### config.mk
export PLATFORM = ihp-sg13g2
export DESIGN_NAME = mips_muldiv
export DESIGN_NICKNAME = d
export VERILOG_FILES = /design/src/rtl/mips_muldiv.sv
export SDC_FILE = /design/constraint.sdc
export NUM_CORES = 1
export LEC_CHECK = 0
export BUFFER_PORTS_ARGS = -buffer_cell sg13g2_buf_2
export CAP_MARGIN = 20
export CORE_MARGIN = 25
export CORE_UTILIZATION = 55
export DETAILED_ROUTE_END_ITERATION = 8
export PLACE_DENSITY_LB_ADDON = 0.1
export SLEW_MARGIN = 25
export SYNTH_ARGS = -nofsm -noshare
export SYNTH_HDL_FRONTEND = slang
export SYNTH_SLANG_ARGS = --single-unit
### constraint.sdc
create_clock -name clk -period 6.78 [get_ports clk]
set_input_delay 0.678 -clock clk [delete_from_list [all_inputs] [get_ports clk]]
set_output_delay 0.678 -clock clk [all_outputs]
set_load 0.03 [all_outputs]
### src/rtl/mips_muldiv.sv
// Iterative MIPS-style multiply/divide unit: one shift-add or restoring
// shift-subtract step per cycle, with sign handling before and after the loop.
module mips_muldiv #(
  parameter int unsigned WIDTH = 32
) (
  input  logic             clk,
  input  logic             rst_n,
  input  logic             start,
  input  logic [1:0]       op,
  input  logic [WIDTH-1:0] opA,
  input  logic [WIDTH-1:0] opB,
  output logic             busy,
  output logic             done,
  output logic [WIDTH-1:0] hi,
  output logic [WIDTH-1:0] lo,
  output logic             divz
);

  localparam int unsigned W2 = 2 * WIDTH;
  localparam int unsigned CW = $clog2(WIDTH);

  typedef enum logic [1:0] {
    S_IDLE,
    S_PREP,
    S_RUN,
    S_FIX
  } state_t;

  state_t r_state;
  state_t w_state_nxt;

  logic [1:0]       r_op;
  logic [WIDTH-1:0] r_a;
  logic [WIDTH-1:0] r_b;
  logic [WIDTH-1:0] r_m;
  logic [W2-1:0]    r_acc;
  logic [CW-1:0]    r_cnt;
  logic             r_neg_lo;
  logic             r_neg_hi;
  logic             r_busy;
  logic             r_done;
  logic             r_divz;
  logic [WIDTH-1:0] r_hi;
  logic [WIDTH-1:0] r_lo;

  logic             w_signed;
  logic             w_is_div;
  logic             w_div_zero;
  logic             w_last;
  logic [WIDTH-1:0] w_abs_a;
  logic [WIDTH-1:0] w_abs_b;
  logic [WIDTH-1:0] w_addend;
  logic [WIDTH:0]   w_sum;
  logic [W2-1:0]    w_mul_nxt;
  logic [WIDTH:0]   w_shift;
  logic             w_ge;
  logic [WIDTH-1:0] w_diff;
  logic [W2-1:0]    w_div_nxt;
  logic [W2-1:0]    w_prod_fix;
  logic [WIDTH-1:0] w_quo_fix;
  logic [WIDTH-1:0] w_rem_fix;

  assign busy = r_busy;
  assign done = r_done;
  assign hi   = r_hi;
  assign lo   = r_lo;
  assign divz = r_divz;

  // op[0] selects unsigned, op[1] selects divide
  assign w_signed   = ~r_op[0];
  assign w_is_div   = r_op[1];
  assign w_div_zero = w_is_div && (r_b == {WIDTH{1'b0}});
  assign w_last     = (r_cnt == CW'(WIDTH - 1));

  assign w_abs_a = (w_signed && r_a[WIDTH-1]) ? (-r_a) : r_a;
  assign w_abs_b = (w_signed && r_b[WIDTH-1]) ? (-r_b) : r_b;

  // Multiply step: add multiplicand into the upper half when the LSB is set, then shift right
  assign w_addend  = r_acc[0] ? r_m : {WIDTH{1'b0}};
  assign w_sum     = {1'b0, r_acc[W2-1:WIDTH]} + {1'b0, w_addend};
  assign w_mul_nxt = {w_sum, r_acc[WIDTH-1:1]};

  // Divide step: upper half is the partial remainder, lower half shifts dividend out / quotient in
  assign w_shift   = {r_acc[W2-1:WIDTH], r_acc[WIDTH-1]};
  assign w_ge      = (w_shift >= {1'b0, r_m});
  assign w_diff    = WIDTH'(w_shift - {1'b0, r_m});
  assign w_div_nxt = {(w_ge ? w_diff : w_shift[WIDTH-1:0]), r_acc[WIDTH-2:0], w_ge};

  assign w_prod_fix = r_neg_lo ? (-r_acc) : r_acc;
  assign w_quo_fix  = r_neg_lo ? (-r_acc[WIDTH-1:0]) : r_acc[WIDTH-1:0];
  assign w_rem_fix  = r_neg_hi ? (-r_acc[W2-1:WIDTH]) : r_acc[W2-1:WIDTH];

  always_ff @(posedge clk or negedge rst_n) begin
    if (!rst_n) begin
      r_state <= S_IDLE;
    end else begin
      r_state <= w_state_nxt;
    end
  end

  always_comb begin
    w_state_nxt = r_state;
    case (r_state)
      S_IDLE: if (start) w_state_nxt = S_PREP;
      S_PREP: w_state_nxt = w_div_zero ? S_FIX : S_RUN;
      S_RUN:  if (w_last) w_state_nxt = S_FIX;
      S_FIX:  w_state_nxt = S_IDLE;
      default: w_state_nxt = S_IDLE;
    endcase
  end

  always_ff @(posedge clk or negedge rst_n) begin
    if (!rst_n) begin
      r_op     <= 2'b00;
      r_a      <= '0;
      r_b      <= '0;
      r_m      <= '0;
      r_acc    <= '0;
      r_cnt    <= '0;
      r_neg_lo <= 1'b0;
      r_neg_hi <= 1'b0;
      r_busy   <= 1'b0;
      r_done   <= 1'b0;
      r_divz   <= 1'b0;
      r_hi     <= '0;
      r_lo     <= '0;
    end else begin
      r_done <= 1'b0;
      case (r_state)
        S_IDLE: begin
          if (start) begin
            r_op   <= op;
            r_a    <= opA;
            r_b    <= opB;
            r_busy <= 1'b1;
            r_divz <= 1'b0;
          end
        end
        S_PREP: begin
          r_cnt    <= '0;
          r_neg_lo <= w_signed & (r_a[WIDTH-1] ^ r_b[WIDTH-1]);
          r_neg_hi <= w_signed & r_a[WIDTH-1];
          if (w_is_div) begin
            r_m   <= w_abs_b;
            r_acc <= {{WIDTH{1'b0}}, w_abs_a};
            if (w_div_zero) r_divz <= 1'b1;
          end else begin
            r_m   <= w_abs_a;
            r_acc <= {{WIDTH{1'b0}}, w_abs_b};
          end
        end
        S_RUN: begin
          r_cnt <= CW'(r_cnt + 1'b1);
          r_acc <= w_is_div ? w_div_nxt : w_mul_nxt;
        end
        S_FIX: begin
          r_done <= 1'b1;
          r_busy <= 1'b0;
          if (r_divz) begin
            r_hi <= r_a;
            r_lo <= {WIDTH{1'b1}};
          end else if (w_is_div) begin
            r_hi <= w_rem_fix;
            r_lo <= w_quo_fix;
          end else begin
            r_hi <= w_prod_fix[W2-1:WIDTH];
            r_lo <= w_prod_fix[WIDTH-1:0];
          end
        end
        default: r_busy <= 1'b0;
      endcase
    end
  end

endmodule

# Word-level counts from Yosys, hierarchy flattened
# Cells that the tools add are included.
totals:
  ff_bits: 238
  latch_bits: 0
  ramBits: 0
  romBits: 0
  output_inout_bits: 67
  elab_cells: 74
  mem_count: 0
classes:
  add_sub_neg: 8
  multipliers: 0
  n_div: 0
  order_cmp: 1
  n_eq_ne: 8
  n_shift: 0
  n_mux: 27
  n_bitwise: 4
  n_reduce_logical: 12
op_table:
  columns: ["op", "n"]
  rows:
  - ["2-to-1 mux 32 bit", 12]
  - ["2-to-1 mux 64 bit", 2]
  - ["negation 32 bit", 4]
  - ["one-hot mux 64 bit (2 select lines)", 1]
  - ["negation 64 bit", 1]
  - ["adder 32 x 32 -> 33 bit", 1]
  - ["greater-or-equal comparator 33 x 32 -> 1 bit", 1]
  - ["logical NOT 32 bit", 1]
  - ["subtractor 32 bit", 1]
  - ["one-hot mux 5 bit (2 select lines)", 1]
  - ["inequality test 2 bit (second input constant)", 4]
  - ["one-hot mux 2 bit (4 select lines)", 1]
  - ["2-to-1 mux 1 bit", 6]
  - ["AND reduction 2 bit", 3]
  - ["nonzero test 2 bit", 3]
  - ["adder 5 x 1 -> 5 bit (second input constant)", 1]
  - ["equality test 5 bit (second input constant)", 1]
  - ["equality test 2 bit (second input constant)", 2]
  - ["2-to-1 mux 2 bit", 2]
  - ["one-hot mux 1 bit (2 select lines)", 2]
  - ["AND reduction 4 bit", 1]
  - ["logical AND 1 bit", 3]
  - ["AND 1 bit", 2]
  - ["equality test 2 x 1 -> 1 bit (second input constant)", 1]
  - ["3 further kinds", 3]

# Longest topological paths before layout
# Gate-level depths: netlist of run 1.
depth:
  ltp_word: 5
  mapped_depth: 19
  ltp_nobuf: 13

# Least setup slack after synthesis of run 1
# No wires, ideal clock.
synth_timing:
  kind: "register -> register"
  from: "reg r_acc[1]"
  to: "reg r_hi[31], in the netlist hi[31]"
  arrival_time_ps: 2360
  t_required_ps: 6654
  path_slack_ps: 4294
  path_stages_with_launch: 19
  path_buffers: 5
  synth_period_minus_slack_ps: 2486
  path_cell_list: "dfrbpq_1 > buf_8 > or4_1 > buf_4 > nor4_2 > nand4_1 > nor4_2 > nand4_1 > buf_4 > nor4_2 > nand2b_1 > buf_8 > nand4_1 > or3_1 > buf_4 > or3_1 > o21ai_1 > xor2_1 > o21ai_1"
synth_between:
  elab_chain_cells: 4
synth_rtl:
  columns: ["element", "line", "text"]
  rows:
  - ["from (decl)", "36", "logic [W2-1:0] r_acc;"]
  - ["from (signal assigned)", "145", "r_acc <= {{WIDTH{1'b0}}, w_abs_a};"]
  - ["from (signal assigned)", "149", "r_acc <= {{WIDTH{1'b0}}, w_abs_b};"]
  - ["from (signal assigned)", "154", "r_acc <= w_is_div ? w_div_nxt : w_mul_nxt;"]
  - ["negation 64 bit", "89", "assign w_prod_fix = r_neg_lo ? (-r_acc) : r_acc;"]
  - ["2-to-1 mux 64 bit", "89", null]
  - ["2-to-1 mux 32 bit", "162", "end else if (w_is_div) begin"]
  - ["2-to-1 mux 32 bit", "159", "if (r_divz) begin"]
  - ["to (signal assigned)", "160", "r_hi <= r_a;"]
  - ["to (signal assigned)", "163", "r_hi <= w_rem_fix;"]
  - ["to (signal assigned)", "166", "r_hi <= w_prod_fix[W2-1:WIDTH];"]
  - ["to (decl)", "43", "logic [WIDTH-1:0] r_hi;"]
# No other way between the ends.
# A chain may end at the register's enable or synchronous reset.

# Worst setup path after layout of run 1
layout_timing:
  from: "reg r_acc[0]"
  to: "reg r_acc[61]"
layout_between:
  elab_chain_cells: 4
layout_rtl:
  columns: ["element", "line", "text"]
  rows:
  - ["2-to-1 mux 32 bit", "79", "assign w_addend = r_acc[0] ? r_m : {WIDTH{1'b0}};"]
  - ["adder 32 x 32 -> 33 bit", "80", "assign w_sum = {1'b0, r_acc[W2-1:WIDTH]} + {1'b0, w_addend};"]
  - ["2-to-1 mux 64 bit", "154", null]
  - ["one-hot mux 64 bit (2 select lines)", "129", "case (r_state)"]
# No other way between the ends.

==> results of run 1 <==
## through the flow
stage / worst slack, ps / util / hold WS [ps] / cell area, µm² / cells
floorplan: 4290 / - / 273 / 33700 / 2499
global placement: 3420 / 0.563 / 274 / 34100 / 2564
detailed placement: 3320 / 0.563 / 283 / 34100 / 2564
CTS: 3330 / 0.591 / 287 / 35800 / 2606
global route: 2960 / 0.591 / 306 / 35800 / 2606
finish: 3170 / 0.591 / 286 / 35800 / 2606
## cell type report
cell class | count | area, µm² | share of cell area
Multi-Input combinational cell | 1827 | 18800 | 0.525
Clock inverter | 1 | 7.26 | 0.000203
Clock buffer | 41 | 1660 | 0.0465
Timing Repair Buffer | 390 | 3080 | 0.0859
Sequential cell | 238 | 11700 | 0.326
Inverter | 109 | 597 | 0.0167
## synth_stat cells (all sizes together)
master and number:
buf 325, xor2 78, a21o 18, nor3 58, dfrbpq 238, or3 13, nor4 25, and2 38
nand3 64, nand2b 58, nand2 314, inv 109, and4 2, o21ai 358, a22oi 88, a21oi 137
or2 30, a221oi 35, nand3b 10, and3 16, nand4 23, or4 6, nor2 134, xnor2 158
mux2 111, nor2b 53
## critical path, stage by stage (launching register included)
cell,delay [ps]
dfrbpq_1,230
buf_1,200
buf_1,160
buf_1,160
buf_1,180
buf_1,160
buf_1,150
buf_1,160
a21oi_1,120
a21oi_1,60
a22oi_1,140
o21ai_1,170
a221oi_1,130
a21oi_1,200
o21ai_1,180
a21oi_1,100
nor4_1,480
o21ai_1,170
xnor2_1,120
a21o_1,130
nand4_1,100
## cells in the final DEF (no fill, tap or decap), drive strengths merged, types with 18 or more instances in the layout
cell    count
a221oi     35
nor2b      53
xnor2     158
buf       431
nand2b     58
or2        30
a22oi      88
nor3       58
o21ai     358
and2       38
a21o       18
nand2     314
nor2      134
nor4       25
xor2       78
dfrbpq    238
nand4      23
mux2      111
inv       110
nand3      64
a21oi     137
## worst paths after layout
check | start | to | slack (ps) | depth (start not counted)
hold / removal | hi[3]$_DFFE_PN0P_ | hi[3]$_DFFE_PN0P_ | 290 | 2
setup / recovery | r_acc[0]$_DFFE_PN0P_ | r_acc[61]$_DFFE_PN0P_ | 3170 | 20
hold reg to reg | hi[3]$_DFFE_PN0P_ | hi[3]$_DFFE_PN0P_ | 290 | 2
max in group asynchronous | rst_n | lo[12]$_DFFE_PN0P_ | 4810 | 6
setup reg to reg | r_acc[0]$_DFFE_PN0P_ | r_acc[61]$_DFFE_PN0P_ | 3170 | 20
min in group asynchronous | rst_n | r_a[21]$_DFFE_PN0P_ | 770 | 2
## power by group through the flow
stage                     Sequential [mW]  Clock, mW  Combinational, mW
after global routing                 3.49       1.28               5.22
final                                3.42       1.23               4.79
after CTS                            3.42       1.23               4.72
after detailed placement             3.43          0               4.69
after floorplan                      3.11          0               3.69
after global placement               3.41          0               4.64
## flip-flops by register name (all words and copies together), names as in the netlist
| name | flops |
|---|---|
| r_m | 32 |
| busy | 1 |
| r_neg_lo | 1 |
| r_a | 32 |
| divz | 1 |
| r_neg_hi | 1 |
| r_cnt | 5 |
| hi | 32 |
| r_op | 2 |
| lo | 32 |
| r_b | 32 |
| r_state | 2 |
| r_acc | 64 |
| done | 1 |
## cell families after synthesis
family	share of synthesized area
muxes	0.0597
and+or+nand+nor	0.213
DFF	0.346
AOI/OAI and AO/OA	0.183
buffers and inverters	0.0961
xor gates and xnor gates	0.102
## layer usage
layer,global-route usage,up-vias
Metal1,-,8775
Metal2,0.271,8413
Metal3,0.220,747
Metal4,0.00723,22
Metal5,0,-
==> flow_metrics.py, run 1 <==
metrics = {
    "clock_network": {
        "cts_setup_buffers": 0,
        "cts-root-buf": "buf_8",
        "cts_resized": 0,
        "cts_buffers": 39,
        "cts.path.max_buffers": 3,
        "clkSinkCount": 238,
        "clk_pin_slew_worst_paths_ps": 30,
        "clk_latency_ps": 300,
        "htreeDepth": 3,
        "cts_tree": "done",
        "postCtsHoldBufs": 0,
    },
    "timing": {
        "tns_ps": 0,
        "finalMaxSlewViolations": 0,
        "min_period_over_period": 0.533,
        "period_minus_slack_ps": 3610,
        "slew_headroom": 0.775,
        "drv_fanout": 0,
        "fin_skew_ps": 15.8,
        "finalSetupViolCount": 0,
        "fmax_mhz": 277,
        "hold_viol_final": 0,
        "tightest_slew_ps": 564,
        "rsz0062_at_grt": "no",
    },
    "power": {
        "p_switching_mw": 3.95,
        "p_comb_frac": 0.507,
        "seq_power_share": 0.362,
        "p_leak_nw": 1740,
        "p_total_mw": 9.45,
        "p_sw_frac": 0.419,
        "p_clk_frac": 0.130,
        "irDropWorstVdd_mv": 9.86,
        "internal-power_mw": 5.49,
        "p_per_area_nw_per_um2": 264,
    },
    "critical_path": {
        "arrival_ps": 3790,
        "cp_max_fo": 8,
        "start_kind": "flip-flop",
        "worst-endpoint-required_ps": 6950,
        "crit_type": "flip-flop to flip-flop",
        "end_kind": "flip-flop",
    },
    "grt": {
        "antenna_found_initial": 0,
        "grt_usage": 0.123,
        "overflow": 0,
        "grt_start_max_net_pins": 9,
        "grt_pass1_vias": 17600,
        "grt_pass1_wl_mm": 127,
    },
    "yosys": {
        "yosys.area.top_type_share": 0.346,
        "ys_seq_elements": 238,
        "yosys-top-cells-area": "dfrbpq_1 (35%), o21ai_1 (9.6%), xnor2_1 (6.8%)",
        "syn_nets": 2568,
        "synthCells": 2499,
        "yosysTopAreaCell": "dfrbpq_1",
        "yosysSeqAreaShare": 0.346,
        "synth_area_um2": 33700,
        "netlist-cell-type-count": 32,
        "synth_warnings": 1,
        "avgSynthCellArea_um2": 13.5,
    },
    "cells_and_area": {
        "antenna_cells": 0,
        "nNetsFinal": 2674,
        "drive_above_1_share": 0.0714,
        "nFillCells": 3336,
        "syn_to_final_growth_pct": 6.24,
    },
    "detailed_routing": {
        "top_layer_used": "Metal5",
        "via_per_inst": 6.89,
        "drt_wl_total_mm": 85.9,
        "metal4_length_mm": 5.23,
        "drtIter0Drc": 1379,
        "first_pass_iters": 7,
        "metal2Wirelength_mm": 37.9,
        "antenna_left": 0,
        "vias": 18000,
        "wl_metal3_mm": 42.5,
        "drc": 0,
        "wire_per_inst_um": 33.0,
    },
    "floorplanning": {
        "num_io_pins": 136,
        "die_h_um": 298,
        "dieArea_um2": 88600,
        "core_um2": 60600,
        "n_tap_cell": 0,
        "core.rowCount": 65,
        "dieWidth_um": 298,
        "start_util": 0.556,
    },
    "run": {
        "maxCapViolCount": 0,
    },
    "placement": {
        "hpwl_mm": 70.1,
        "gp_congestion": 0.560,
        "portBuffers": 135,
    },
    "run_status": {
        "outcome": "complete, no violations",
    },
    "hold_path": {
        "hold_path_class": "flip-flop to flip-flop",
    },
}
Note: power is estimated with default switching activity, not from simulation.
==> inputs of run 2 (changes only) <==
ABC_AREA = 1   (was default)
clock period = 2.9 ns   (was 6.78 ns; I/O delays follow)
==> flow_metrics.py, run 2 <==
metrics = {
    "run_status": {
        "outcome": "complete, but fails checks",
        "violations": "negative setup slack",
    },
    "clock_network": {
        "clk_latency_ps": 300,
        "htreeDepth": 3,
        "cts-root-buf": "buf_8",
        "cts_buffers": 39,
        "clk_pin_slew_worst_paths_ps": 30,
        "clkSinkCount": 238,
        "cts.path.max_buffers": 3,
        "cts_tree": "done",
    },
    "yosys": {
        "yosys.area.top_type_share": 0.382,
        "yosysMostFrequentCell": "nand2_1",
        "netlist-cell-type-count": 34,
        "syn_nets": 2443,
        "synthCells": 2374,
        "netlist_top_cells_count": "nand2_1 (409), a21oi_1 (282), inv_1 (263), dfrbpq_1 (238), o21ai_1 (219)",
        "synth_warnings": 1,
        "ys.flop_type": "dfrbpq_1",
        "synth_area_um2": 30500,
        "ys_seq_elements": 238,
        "yosysTopAreaCell": "dfrbpq_1",
        "avgSynthCellArea_um2": 12.9,
        "yosysSeqAreaShare": 0.382,
        "yosys-top-cells-area": "dfrbpq_1 (38%), nand2_1 (9.7%), a21oi_1 (8.4%)",
    },
    "timing": {
        "fmax_mhz": 279,
        "period_minus_slack_ps": 3580,
        "hold_viol_final": 0,
        "rsz0062_at_grt": "yes",
        "min_period_over_period": 1.24,
        "finalMaxSlewViolations": 0,
        "slew_headroom": 0.847,
        "tightest_slew_ps": 382,
        "finalSetupViolCount": 90,
        "drv_fanout": 0,
        "fin_ws_ps": -684,
        "fin_skew_ps": 11.4,
    },
    "detailed_routing": {
        "antenna_left": 0,
        "first_pass_iters": 5,
        "vias": 19200,
        "via_per_inst": 6.25,
        "drtIter0Drc": 1463,
        "wire_per_inst_um": 28.0,
        "drt_wl_total_mm": 86.1,
        "drc": 0,
    },
    "critical_path": {
        "crit_type": "flip-flop to flip-flop",
        "worst-endpoint-required_ps": 3050,
        "end_kind": "flip-flop",
        "arrival_ps": 3740,
        "slowest_stage": "dfrbpq_2",
        "cpMostUsedCell": "buf_1",
        "cp_slowest_stage_delay_ps": 210,
        "start_kind": "flip-flop",
        "cp_max_fo": 2,
    },
    "grt": {
        "antenna_found_initial": 0,
        "grt_usage": 0.133,
        "grt_start_max_net_pins": 9,
        "overflow": 0,
        "grt_pass1_vias": 18100,
        "grt_pass1_wl_mm": 126,
    },
    "cells_and_area": {
        "multi_input_area_um2": 16200,
        "largest_register_ffs": 64,
        "final_area_um2": 37900,
        "seqCellArea_um2": 11700,
        "top_register": "r_acc",
        "nFillCells": 2690,
        "nNetsFinal": 3147,
        "layout_commonest_cell": "buf_1",
        "antenna_cells": 0,
        "drive_above_1_share": 0.156,
        "syn_to_final_growth_pct": 24.1,
        "layout_common_cells": "buf_1 (649), nand2_1 (323), inv_1 (245)",
    },
    "floorplanning": {
        "core_um2": 54100,
        "die_h_um": 286,
        "start_util": 0.564,
        "n_tap_cell": 0,
        "num_io_pins": 136,
        "dieWidth_um": 286,
        "core.rowCount": 61,
        "dieArea_um2": 81600,
    },
    "power": {
        "p_total_mw": 22.4,
        "p_per_area_nw_per_um2": 591,
        "p_leak_nw": 1260,
        "irDropWorstVdd_mv": 16.3,
    },
    "placement": {
        "portBuffers": 135,
        "placed_cell_area_um2": 33600,
        "gp_congestion": 0.566,
        "hpwl_mm": 65.5,
    },
    "run": {
        "maxCapViolCount": 0,
    },
    "hold_path": {
        "hold_path_class": "primary input to flip-flop",
    },
}
-- run 2: final timing paths --
path / from / endpoint / slack [ps] / cells past startpoint
setup / recovery: r_a[0]$_DFFE_PN0P_ / r_m[7]$_DFFE_PN0P_ / -680 / 38
hold / removal: opB[18] / r_b[18]$_DFFE_PN0P_ / 170 / 3
setup reg to reg: r_a[0]$_DFFE_PN0P_ / r_m[7]$_DFFE_PN0P_ / -680 / 38
hold reg to reg: r_cnt[4]$_DFFE_PN0P_ / r_cnt[4]$_DFFE_PN0P_ / 290 / 2
max in group asynchronous: rst_n / r_acc[20]$_DFFE_PN0P_ / 1710 / 6
min in group asynchronous: rst_n / r_acc[51]$_DFFE_PN0P_ / 270 / 1
-- run 2: cells by family (layout without fill, tap and decap cells) --
family                    count (synthesis)  in the layout  synth area share
muxes                                    17             17            0.0101
and+or+nand+nor                         931            931             0.245
AOI/OAI and AO/OA                       588            588             0.180
buffers and inverters                   451           1156             0.112
xor gates and xnor gates                149            149            0.0709
DFF                                     238            238             0.382
-- run 2: power by group --
group / internal, mW / switching [mW]
registers: 6.59 / 0.832
clock network: 1.83 / 1.02
logic: 4.57 / 7.55
total: 13.0 / 9.40
-- run 2: what timing repair did --
item,4_1_cts,5_1_grt
endpoints found under the setup margin,81,95
setup buffers,194,102
pin swaps,21,96
gates cloned,0,0
resized for setup,86,149
hold buffers,0,0
hold endpoints to repair,0,0
-- run 2: metal layers --
| layer | vias up | wire length, µm | global-route usage |
|---|---|---|---|
| Metal5 | - | 332 | 0.000550 |
| Metal4 | 37 | 7870 | 0.0115 |
| Metal3 | 1046 | 38000 | 0.215 |
| Metal2 | 8877 | 39900 | 0.318 |
| Metal1 | 9280 | - | - |
-- run 2: area by class of cell --
cell class,instances,share of cell area
clock inverter,1,0.000192
inverter,283,0.0432
multi-input combinational,1685,0.426
clock buffer,41,0.0439
timing repair buffer,831,0.178
sequential,238,0.308
-- run 2: worst max-delay path: cells and delay by family (launching register included) --
kind            cells  cell delay (ps)
xor+xnor            1              180
flops               1              210
compound gates      2              170
simple gates        5              630
buf+inv            30             2280
-- run 2: through the flow --
step           worst slack [ps]  TNS (ps)   util  instances  hold slack (ps)
3_5_place_dp               -542    -18070  0.622       2825              286
5_1_grt                    -895    -48180  0.700       3079              132
4_1_cts                    -332    -11990  0.686       3061              134
2_1_floorplan              -245     -2930      -       2374              261
6_report                   -684    -25010  0.700       3079              170
3_3_place_gp               -398    -11540  0.622       2825              272
==> inputs of run 3 (changes only) <==
PLACE_DENSITY = 0.87   (was default)
PLACE_DENSITY_LB_ADDON = default   (was 0.1)
==> flow_metrics.py, run 3 (synthesized netlist as in run 2, its figures left out) <==
metrics = {
    "cells_and_area": {
        "layout_commonest_cell": "buf_1",
        "drive_above_1_share": 0.157,
        "top_register": "r_acc",
        "layout.cells.non_filler": 2991,
        "layout_common_cells": "buf_1 (555), nand2_1 (339), inv_1 (246)",
        "syn_to_final_growth_pct": 21.5,
        "final_area_um2": 37100,
        "final_util": 0.685,
        "largest_register_ffs": 64,
        "nNetsFinal": 3059,
        "antenna_cells": 0,
    },
    "grt": {
        "grt_start_max_net_pins": 9,
        "grt_pass1_vias": 18500,
        "overflow": 0,
        "antenna_found_initial": 0,
        "grt_pass1_wl_mm": 132,
        "grt_usage": 0.138,
    },
    "hold_path": {
        "hold_path_class": "primary input to flip-flop",
    },
    "power": {
        "p_comb_frac": 0.542,
        "p_switching_mw": 9.98,
        "irDropWorstVdd_mv": 15.1,
        "internal-power_mw": 12.8,
        "p_clk_frac": 0.127,
        "p_sw_frac": 0.439,
        "p_per_area_nw_per_um2": 613,
        "p_leak_nw": 1380,
        "seq_power_share": 0.331,
    },
    "run_status": {
        "outcome": "complete, but fails checks",
        "violations": "negative setup slack",
    },
    "clock_network": {
        "cts_tree": "done",
        "cts_buffers": 39,
        "cts-root-buf": "buf_8",
        "clkSinkCount": 238,
        "clk_latency_ps": 310,
        "clk_pin_slew_worst_paths_ps": 30,
        "postCtsHoldBufs": 0,
        "htreeDepth": 3,
        "cts.path.max_buffers": 3,
    },
    "timing": {
        "finalMaxSlewViolations": 0,
        "rsz0062_at_grt": "yes",
        "drv_fanout": 0,
        "tns_ps": -45550,
        "fmax_mhz": 268,
        "fin_ws_ps": -836,
        "slew_headroom": 0.803,
        "fin_skew_ps": 22.5,
        "hold_viol_final": 0,
        "finalSetupViolCount": 89,
        "period_minus_slack_ps": 3740,
        "tightest_slew_ps": 495,
        "min_period_over_period": 1.29,
    },
    "placement": {
        "gp_congestion": 0.547,
        "dp_cells": 2806,
        "pre_cts_ws_ps": -493,
        "placed_cell_area_um2": 33500,
        "portBuffers": 135,
        "hpwl_mm": 64.3,
    },
    "critical_path": {
        "slowest_stage": "dfrbpq_2",
        "cp_slowest_stage_delay_ps": 180,
        "cpMostUsedCell": "nor2_2",
        "crit_type": "flip-flop to flip-flop",
        "worst-endpoint-required_ps": 3050,
        "start_kind": "flip-flop",
        "end_kind": "flip-flop",
        "arrival_ps": 3880,
        "cp_max_fo": 3,
    },
    "detailed_routing": {
        "first_pass_iters": 5,
        "via_per_inst": 7.01,
        "drc": 0,
        "wl_metal3_mm": 36.6,
        "wire_per_inst_um": 32.2,
        "antenna_left": 0,
        "drtIter0Drc": 2636,
        "metal2Wirelength_mm": 39.4,
        "vias": 21000,
        "metal4_length_mm": 19.3,
        "drt_wl_total_mm": 96.3,
    },
    "run": {
        "maxCapViolCount": 0,
    },
    "floorplanning": {
        "num_io_pins": 136,
        "dieArea_um2": 81600,
        "core_um2": 54100,
        "n_tap_cell": 0,
        "core.rowCount": 61,
        "dieWidth_um": 286,
        "die_h_um": 286,
        "start_util": 0.564,
    },
}
==> run 3: cell types whose count changed in the layout (fill, tap and decap cells not counted), sizes merged <==
cell	change
buf	-88
==> run 3: power by group through the flow <==
stage	registers [mW]	logic (mW)	clock network (mW)
CTS	7.39	10.8	2.82
global route	7.61	13.1	2.96
finish	7.53	12.3	2.89
global placement	7.34	10.0	0
detailed placement	7.39	10.4	0
floorplan	7.41	7.12	0
==> run 3: what timing repair did <==
action	CTS	global route
pin swaps	28	95
resized for setup	78	135
setup buffers	101	98
gates cloned	0	0
endpoints found under the setup margin	85	99
==> run 3: final timing paths <==
kind	start	to	slack, ps	cells past startpoint
hold / removal	opB[28]	r_b[28]$_DFFE_PN0P_	160	3
hold reg to reg	lo[1]$_DFFE_PN0P_	lo[1]$_DFFE_PN0P_	300	2
max in group asynchronous	rst_n	lo[20]$_DFFE_PN0P_	1710	5
min in group asynchronous	rst_n	r_b[13]$_DFFE_PN0P_	250	1
setup / recovery	r_acc[1]$_DFFE_PN0P_	hi[10]$_DFFE_PN0P_	-840	43
setup reg to reg	r_acc[1]$_DFFE_PN0P_	hi[10]$_DFFE_PN0P_	-840	43
==> run 3: final cells by class <==
class                   count  area [µm²]
flip-flops and latches    238       11700
clock buffers              41        1660
repair buffers            743        6040
clock inverters             1        7.26
fillers                  2293       17000
inverters                 283        1620
multi-input cells        1685       16100
==> run 3: critical path, delay by kind of cell (launching register included) <==
kind,cells,cell delay [ps]
AND/OR/NAND/NOR,30,2330
AO/OA/AOI/OAI,5,570
buffers and inverters,8,460
flip-flops,1,180
==> run 3: layer usage <==
| layer | GRT usage | share of wire |
|---|---|---|
| Metal2 | 0.327 | 0.41 |
| Metal3 | 0.197 | 0.38 |
| Metal4 | 0.0444 | 0.20 |
| Metal5 | 0.000803 | 0.011 |
==> run 3: through the flow <==
stage               hold WS [ps]  power (mW)
global placement             275        17.4
floorplan                    261        14.5
global route                 123        23.6
CTS                          139        21.0
detailed placement           287        17.8
finish                       157        22.7
